$ cat src/rtl/misc_check_pkg.sv
// Shared types and helper functions for the Misc stimulus driver / response checker.
package misc_check_pkg;

    localparam int unsigned DATA_W = 8;
    localparam int unsigned SEL_W  = 4;
    localparam int unsigned REG_W  = 16;

    localparam logic [REG_W-1:0] LFSR_TAPS = 16'hB400;
    localparam logic [REG_W-1:0] MISR_POLY = 16'h1021;

    typedef enum logic [2:0] {
        ST_IDLE,
        ST_LOAD,
        ST_DRIVE,
        ST_SETTLE,
        ST_CHECK,
        ST_DONE
    } state_e;

    // Reference model of Misc.XOUT2: 8-bit wrapping A - B + C + 5.
    function automatic logic [DATA_W-1:0] xout2_model(input logic [DATA_W-1:0] a,
                                                      input logic [SEL_W-1:0]  b,
                                                      input logic [DATA_W-1:0] c);
        return DATA_W'(a - {4'b0000, b} + c + 8'd5);
    endfunction

    function automatic logic [REG_W-1:0] lfsr_step(input logic [REG_W-1:0] s);
        return (s >> 1) ^ (s[0] ? LFSR_TAPS : '0);
    endfunction

    function automatic logic [REG_W-1:0] misr_step(input logic [REG_W-1:0] sig,
                                                   input logic [REG_W-1:0] data);
        return {sig[REG_W-2:0], 1'b0} ^ (sig[REG_W-1] ? MISR_POLY : '0) ^ data;
    endfunction

endpackage

$ cat src/rtl/misc_lfsr16.sv
// 16-bit right-shifting Galois LFSR with synchronous load and advance.
module misc_lfsr16
    import misc_check_pkg::*;
#(
    parameter logic [15:0] RESET_VAL = 16'h0001
) (
    input  logic        CLK,
    input  logic        RST,
    input  logic        LOAD,
    input  logic [15:0] SEED,
    input  logic        ADV,
    output logic [15:0] Q
);

    logic [REG_W-1:0] lfsr_q;
    logic [REG_W-1:0] lfsr_d;

    // An all-zero seed would lock the LFSR, so it is replaced by 1.
    always_comb begin
        lfsr_d = lfsr_q;
        if (LOAD) begin
            lfsr_d = (SEED == '0) ? 16'h0001 : SEED;
        end else if (ADV) begin
            lfsr_d = lfsr_step(lfsr_q);
        end
    end

    always_ff @(posedge CLK or posedge RST) begin
        if (RST) begin
            lfsr_q <= RESET_VAL;
        end else begin
            lfsr_q <= lfsr_d;
        end
    end

    assign Q = lfsr_q;

endmodule

$ cat config.mk
export PLATFORM = ihp-sg13g2
export DESIGN_NAME = misc_lfsr16
export DESIGN_NICKNAME = d
export VERILOG_FILES = /design/src/rtl/misc_check_pkg.sv /design/src/rtl/misc_lfsr16.sv
export SDC_FILE = /design/constraint.sdc
export NUM_CORES = 1
export LEC_CHECK = 0
export ABC_AREA = 1
export BUFFER_PORTS_ARGS = -buffer_cell sg13g2_buf_2
export CAP_MARGIN = 0
export CORE_AREA = 20 20 83 86
export DETAILED_ROUTE_END_ITERATION = 10
export DIE_AREA = 0 0 103 106
export GPL_TIMING_DRIVEN = 0
export PLACE_DENSITY = 0.71
export SYNTH_ARGS = -nofsm -noshare
export SYNTH_HDL_FRONTEND = slang
export SYNTH_SLANG_ARGS = --single-unit
$ cat constraint.sdc
create_clock -name CLK -period 0.9 [get_ports CLK]
set_clock_uncertainty 0.05 [all_clocks]
set_input_delay 0.18 -clock CLK [delete_from_list [all_inputs] [get_ports CLK]]
set_output_delay 0.18 -clock CLK [all_outputs]
set_load 0.01 [all_outputs]
==> flow_summary.ini, run 1 <==
[clock_network]
cts_tree = built
clkSinkCount = 16
cts-root-buf = buf_2
cts.htree.levels = 2
clk_latency_ps = 190
hold_buffers = 0
cts_made_buffers = 5
clockBufferDepth = 2
clk_pin_slew_ps = 50

[synth]
seq_area_frac_synth = 0.5163
syn_area_um2 = 1519
yosysWarnings = 1
yosys.area.top_type_share = 0.5163
synth_top_cell_by_area = dfrbpq_1
ys_seq_elements = 16
ys_types = 13
netlist_instances = 96
synthTopCellsByArea = dfrbpq_1 (52%), a22oi_1 (8.6%), o21ai_1 (8.4%), inv_1 (6.1%), nand2_1 (5.7%)
avgSynthCellArea_um2 = 15.82
syn-num-nets = 116

[global_route]
first_global_vias = 846
antenna_found_initial = 0
grt_usage = 0.04922
grt_max_degree = 9
grt_first_pass_wirelength_mm = 5.644
gr-total-overflow = 0

[die]
core_area_um2 = 3774
fp.dieW_um = 103
die_area_um2 = 10920
die_h_um = 106
ios = 36
row_count = 16
initial_core_util = 0.4024
tap_cells = 0

[sta]
rsz0062_at_grt = false
finalCriticalPeriod_ps = 841.2
drv_fanout = 0
drv_slew = 0
setup_ws_ps = 58.83
slew_headroom = 0.9095
hold_viol_final = 0
tightest_slew_ps = 226.8
finalCritPeriodShare = 0.9346
fmax_ghz = 1.189
setup_violations = 0

[placement]
place_ws_ps = -346.0
hpwl_mm = 2.928
globalplace.congestion = 0.5300
io_buffers = 34

[finish]
largest_reg_flops = 16
layout_commonest_cell = buf_2
antennaDiodeCount = 0
fin_util = 0.5149
drive_gt1_frac = 0.3333
fin_nets = 166
layout_common_cells = buf_2 (42), inv_1 (17), dfrbpq_1 (16), o21ai_1 (14)
syn_to_final_growth_pct = 27.96

[hold_path]
whs_path_depth = 3
min_from = SEED[15]
hold_end = Q[15]$_DFFE_PP0P_
hp-class = input pin to flop

[worst_setup_path]
slowest_delay_ps = 260
cp_slowest_cell = dfrbpq_1
end_kind = primary output
worstSetupStartpoint = Q[0]$_DFFE_PP1P_
crit-reg2reg-launch = Q[0]$_DFFE_PP1P_
path_buf_inv = 2
r2r_slack_ps = 270
cp_data_arrival_time_ps = 610
r2r_end = Q[13]$_DFFE_PP0P_
r2r_cells = 2
crit_type = flop to primary output
cp_top_family = flip-flops
path_cells = inv_1 > buf_2
cp-start-kind = flop
worstPathMaxFanout = 5
crit_required_ps = 670

[power]
p_seq_frac = 0.676
p_per_area_nw_per_um2 = 821.0
p_int_w = 0.001274
switchingPower_w = 0.0003216
p_comb_frac = 0.158
p_sw_frac = 0.2016
ir_drop_mv = 5.236
clkPwrFrac = 0.166
p_leak_nw = 124.2

[route]
wire_per_inst_um = 25.17
drt_iter0_drc = 43
metal2_length_mm = 2.001
metal3WireLength_mm = 1.591
num_vias = 775
via_per_inst = 5.382
drt-total-wl_mm = 3.624
metal4WireLength_um = 31
firstDrtPassIters = 4
drc_errors = 0
ant_nets = 0

[job]
cap_violations = 0

[run_status]
status = finished clean
==> tightest hold or removal path, delay by kind of cell <==
family        cells  cell delay (ps)
buf+inv           1               60
simple gates      2              110
==> per-stage QoR <==
stage               setup TNS [ps]  instance area [µm²]  instances  total power [W]  hold WS [ps]
finish                           0                 1943        144         0.001595         147.0
global route                     0                 1943        144         0.001662         133.4
CTS                              0                 1927        142         0.001600         148.6
detailed placement           -4626                 1871        136         0.001340         249.2
global placement                 0                 1827        130         0.001328         246.0
floorplan                        0                 1519         96         0.001210         260.9
==> area by class of cell <==
cell class	instances	area (µm²)
flip-flops and latches	16	783.8
repair buffers	43	379.2
fillers	230	1831
multi-input cells	59	535.2
plain buffers	4	107.1
inverters	17	92.53
clock buffers	5	45.36
==> power by group through the flow <==
stage | logic [W] | registers (W) | clock network (W)
after floorplan | 0.000112 | 0.00110 | 0
after global placement | 0.000239 | 0.00109 | 0
after detailed placement | 0.000250 | 0.00109 | 0
after CTS | 0.000253 | 0.00108 | 0.000268
after global routing | 0.000281 | 0.00108 | 0.000297
final | 0.000252 | 0.00108 | 0.000265
==> Yosys cell counts (all sizes together) <==
cell type / count
nand2: 12
nor2: 13
a21oi: 3
xor2: 3
buf: 4
inv: 17
o21ai: 14
nand3: 2
a22oi: 12
dfrbpq: 16
==> per-layer routing <==
layer / part of all wire / vias to the layer above / GRT usage
Metal1: - / 426 / -
Metal2: 0.55 / 343 / 0.1264
Metal3: 0.44 / 6 / 0.07768
Metal4: 0.0086 / 0 / 0
Metal5: 0 / - / 0
==> cell families after synthesis <==
family,count (synthesis),share of synthesized area
compound gates,29,0.1873
simple gates,27,0.1362
buf+inv,21,0.1315
flops,16,0.5163
xor+xnor,3,0.02868
==> worst max-delay path by stage <==
stage	cells past startpoint	to	slack, ps
2_1_floorplan	5	Q[14]$_DFFE_PP0P_	160
3_3_place_gp	2	Q[10]$_DFFE_PP0P_	30
3_5_place_dp	7	Q[14]$_DFFE_PP0P_	-350
4_1_cts	7	Q[6]$_DFFE_PP0P_	20
5_1_grt	2	Q[0]	8
6_report	2	Q[0]	60
==> timing repair <==
item	in CTS	in global routing
endpoints found under the setup margin	9	8
gates resized for setup	2	1
pin swaps	1	1
setup buffers	1	2
No activity file was read; power rests on OpenSTA's default activity.
==> run 2: changes to the inputs <==
--- a/config.mk
+++ b/config.mk
@@ -12,7 +12,7 @@
 export DETAILED_ROUTE_END_ITERATION = 10
 export DIE_AREA = 0 0 103 106
 export GPL_TIMING_DRIVEN = 0
-export PLACE_DENSITY = 0.71
+export PLACE_DENSITY = 0.65
 export SYNTH_ARGS = -nofsm -noshare
 export SYNTH_HDL_FRONTEND = slang
 export SYNTH_SLANG_ARGS = --single-unit
==> run 2 against run 1 <==
Effect of this change: combinational power barely moved; design area is 0.65% lower; critical path depth rose by 5; register-to-register slack improved by 20 ps; global-route usage about the same; clock-buffer cell count is the same; critical path type is now input pin to flop; highest routed layer unchanged.
==> flow_summary.ini, run 2 (same netlist as run 1, synthesis figures left out) <==
[sta]
setup_violations = 0
slew_headroom = 0.9062
drv_slew = 0
finalCriticalPeriod_ps = 868.4
whs_ps = 152.4
tightest_slew_ps = 235.2
rsz0062_at_grt = false
drv_fanout = 0
hold_viol_final = 0
finalCritPeriodShare = 0.9649
fmax_ghz = 1.152

[clock_network]
cts.htree.levels = 2
cts_made_buffers = 5
clkSinkCount = 16
clk_pin_slew_ps = 50
clockBufferDepth = 2
cts_tree = built
clk_latency_ps = 190
cts-root-buf = buf_2
hold_buffers = 0

[finish]
syn_to_final_growth_pct = 27.12
fin_nets = 164
drive_gt1_frac = 0.3451
layout_common_cells = buf_2 (42), inv_1 (17), dfrbpq_1 (15), o21ai_1 (14)
layout.cells.non_filler = 142
largest_reg_flops = 16
antennaDiodeCount = 0
layout_commonest_cell = buf_2
fin_util = 0.5115

[worst_setup_path]
crit_type = input pin to flop
cp-start-kind = input pin
cp_data_arrival_time_ps = 870
r2r_cells = 2
crit_required_ps = 900
worstPathMaxFanout = 8
end_kind = flop

[job]
cap_violations = 0

[die]
ios = 36
initial_core_util = 0.4024
fp.dieW_um = 103
tap_cells = 0
row_count = 16
die_h_um = 106
core_area_um2 = 3774
die_area_um2 = 10920

[power]
p_seq_frac = 0.676
p_per_area_nw_per_um2 = 827.4
p_leak_nw = 124.4
clkPwrFrac = 0.168
switchingPower_w = 0.0003231
p_int_w = 0.001274
ir_drop_mv = 8.751
p_sw_frac = 0.2023
p_comb_frac = 0.156

[route]
metal2_length_mm = 2.045
metal4WireLength_um = 18
ant_nets = 0
firstDrtPassIters = 4
drc_errors = 0
drt_iter0_drc = 35
highest_layer = Metal4
wire_per_inst_um = 25.11
via_per_inst = 5.528
metal3WireLength_mm = 1.500
drt-total-wl_mm = 3.565
num_vias = 785

[global_route]
antenna_found_initial = 0
grt_usage = 0.04913
gr-total-overflow = 0
grt_first_pass_wirelength_mm = 5.565
grt_max_degree = 9
first_global_vias = 841

[placement]
globalplace.congestion = 0.5239
dp_cells = 136
hpwl_mm = 2.907
io_buffers = 34

[hold_path]
whs_path_depth = 3
hp-class = input pin to flop

[run_status]
status = finished clean
-- run 2: metal layers --
metal	vias up	global-route usage
Metal5	-	0
Metal4	0	0
Metal3	10	0.07077
Metal2	354	0.1356
Metal1	421	-
-- run 2: path summary, 6_finish.rpt --
kind / endpoint / startpoint / slack, ps
hold / removal: Q[11]$_DFFE_PP0P_ / SEED[11] / 150
max in group asynchronous: Q[10]$_DFFE_PP0P_ / RST / 370
hold reg to reg: Q[14]$_DFFE_PP0P_ / Q[15]$_DFFE_PP0P_ / 270
setup / recovery: Q[9]$_DFFE_PP0P_ / LOAD / 30
min in group asynchronous: Q[0]$_DFFE_PP1P_ / RST / 390
setup reg to reg: Q[10]$_DFFE_PP0P_ / Q[0]$_DFFE_PP1P_ / 290
-- run 2: worst max-delay path, stage by stage --
cell     delay, ps
buf_16          60
buf_2          120
nor2_2         120
inv_1           70
buf_4           90
buf_2          120
o21ai_1        110
-- run 2: power by group through the flow --
stage | Clock (W) | Combinational [W] | Sequential [W]
final | 0.000268 | 0.000249 | 0.00108
after global routing | 0.000302 | 0.000277 | 0.00109
after CTS | 0.000278 | 0.000253 | 0.00108
after detailed placement | 0 | 0.000250 | 0.00109
after global placement | 0 | 0.000240 | 0.00109
after floorplan | 0 | 0.000112 | 0.00110
-- run 2: what timing repair did --
action,4_1_cts,5_1_grt
endpoints found under the hold margin,0,0
setup buffers,1,0
endpoints found under the setup margin,10,5
gates resized for setup,2,2
pin swaps,1,0
-- run 2: final cells by class --
class	count	area, µm²
flip-flops and latches	16	785.6
repair buffers	41	364.7
inverters	17	92.53
clock buffers	5	45.36
plain buffers	4	107.1
multi-input cells	59	535.2
fillers	236	1843
-- run 2: through the flow --
step,worst slack (ps),TNS (ps),area [µm²],total power (W)
2_1_floorplan,162.6,0,1519,0.001210
5_1_grt,4.008,0,1931,0.001666
3_3_place_gp,21.39,0,1827,0.001329
4_1_cts,36.70,0,1927,0.001609
6_report,31.59,0,1931,0.001597
3_5_place_dp,-350.3,-3824,1871,0.001341
==> run 3: changes to the inputs <==
--- a/config.mk
+++ b/config.mk
@@ -6,13 +6,14 @@
 export NUM_CORES = 1
 export LEC_CHECK = 0
 export ABC_AREA = 1
-export BUFFER_PORTS_ARGS = -buffer_cell sg13g2_buf_2
 export CAP_MARGIN = 0
 export CORE_AREA = 20 20 83 86
 export DETAILED_ROUTE_END_ITERATION = 10
 export DIE_AREA = 0 0 103 106
+export DONT_BUFFER_PORTS = 1
 export GPL_TIMING_DRIVEN = 0
-export PLACE_DENSITY = 0.65
+export PLACE_DENSITY = 0.54
+export RECOVER_POWER = 50
 export SYNTH_ARGS = -nofsm -noshare
 export SYNTH_HDL_FRONTEND = slang
 export SYNTH_SLANG_ARGS = --single-unit
==> run 3 against run 2 <==
Effect of this change: first-iteration DRC count rose by 2.9%; final cell count fell by 23%; total power fell by 4.9%; largest power group unchanged; critical path type unchanged; non-clock buffer count fell by 32.
==> flow_summary.ini, run 3 (same netlist as run 1, synthesis figures left out) <==
[run_status]
status = finished clean

[worst_setup_path]
end_kind = flop
cp-start-kind = input pin
crit_required_ps = 910
cp_top_family = buffers and inverters
crit_type = input pin to flop
r2r_end = Q[15]$_DFFE_PP0P_
path_cells = buf_16 > buf_2 > nor2_2 > buf_1 > inv_1 > o21ai_1
cp_slowest_cell = buf_1
crit-reg2reg-launch = Q[0]$_DFFE_PP1P_
r2r_cells = 3
slowest_delay_ps = 160
r2r_slack_ps = 220
path_buf_inv = 4
worstPathMaxFanout = 8
cp_data_arrival_time_ps = 820

[sta]
setup_violations = 0
drv_fanout = 0
drv_slew = 0
hold_viol_final = 0
fmax_ghz = 1.231
tightest_slew_ps = 235.5
finalCriticalPeriod_ps = 812.0
rsz0062_at_grt = false
finalCritPeriodShare = 0.9023
slew_headroom = 0.9061

[clock_network]
cts_tree = built
cts.htree.levels = 2
cts_made_buffers = 5
cts-root-buf = buf_2
clk_pin_slew_ps = 50
clockBufferDepth = 2
hold_buffers = 0
clkSinkCount = 16
clk_latency_ps = 190

[route]
ant_nets = 0
drt-total-wl_mm = 3.456
drt_iter0_drc = 36
wire_per_inst_um = 31.42
via_per_inst = 6.036
drc_errors = 0
firstDrtPassIters = 4
num_vias = 664

[finish]
finalInstanceArea_um2 = 1635
drive_gt1_frac = 0.1273
fin_nets = 132
antennaDiodeCount = 0
largest_reg_flops = 16
layout_commonest_cell = inv_1
layout_common_cells = inv_1 (17), dfrbpq_1 (16), o21ai_1 (14), a22oi_1 (12), nand2_1 (12)
fin_util = 0.4332
syn_to_final_growth_pct = 7.646

[global_route]
grt_usage = 0.04816
grt_first_pass_wirelength_mm = 5.328
antenna_found_initial = 0
gr-total-overflow = 0
first_global_vias = 744
grt_max_degree = 9

[power]
ir_drop_mv = 8.229
p_leak_nw = 139.3
p_per_area_nw_per_um2 = 929.6

[die]
die_h_um = 106
row_count = 16
die_area_um2 = 10920
initial_core_util = 0.4024
fp.dieW_um = 103
ios = 36
core_area_um2 = 3774
tap_cells = 0

[placement]
place_area_um2 = 1562
globalplace.congestion = 0.5157
io_buffers = 0
hpwl_mm = 2.734

[hold_path]
whs_path_depth = 2
min_from = SEED[11]
hp-class = input pin to flop
hold_end = Q[11]$_DFFE_PP0P_

[job]
cap_violations = 0
-- run 3: cell types whose count changed in the layout (fill, tap and decap cells not counted) --
cell,change
buf_2,-34
buf_1,+2
dfrbpq_1,+1
dfrbpq_2,-1
-- run 3: layout make-up --
cell class	instances	area (µm²)
buffer	4	107.1
inverter	17	92.53
sequential	16	783.8
timing repair buffer	9	70.76
fill	245	2139
clock buffer	5	45.36
multi-input combinational	59	535.2
-- run 3: worst max-delay path by stage --
stage,from,to,slack (ps),cells past startpoint
3_3_place_gp,RST,Q[10]$_DFFE_PP0P_,70,1
4_1_cts,LOAD,Q[4]$_DFFE_PP0P_,50,7
6_report,LOAD,Q[7]$_DFFE_PP0P_,90,6
2_1_floorplan,LOAD,Q[14]$_DFFE_PP0P_,160,5
5_1_grt,LOAD,Q[7]$_DFFE_PP0P_,2,6
3_5_place_dp,LOAD,Q[9]$_DFFE_PP0P_,-350,7
-- run 3: timing repair --
item / in CTS / in global routing
endpoints found under the setup margin: 10 / 3
pin swaps: 1 / 1
hold endpoints to repair: 0 / 0
setup buffers: 1 / 2
gates resized for setup: 3 / 0
-- run 3: routing by layer --
layer	up-vias	track usage	routed length [µm]
Metal2	305	0.1172	1787
Metal5	-	0	0
Metal4	0	0	10
Metal3	4	0.08065	1658
Metal1	355	-	-
-- run 3: metrics by stage --
stage / power [W] / instances / setup WS, ps / setup TNS (ps) / hold WS (ps)
6_report: 0.001520 / 110 / 87.96 / 0 / 71.37
5_1_grt: 0.001591 / 110 / 2.018 / 0 / 67.48
4_1_cts: 0.001534 / 108 / 45.88 / 0 / 71.70
3_5_place_dp: 0.001261 / 102 / -347.1 / -3807 / 269.9
3_3_place_gp: 0.001253 / 96 / 67.05 / 0 / 263.2
2_1_floorplan: 0.001210 / 96 / 162.6 / 0 / 260.9
-- run 3: power by group --
part | internal [W] | switching (W)
clock network | 0.000110 | 0.000161
registers | 0.00104 | 0.0000636
logic | 0.0000678 | 0.0000780
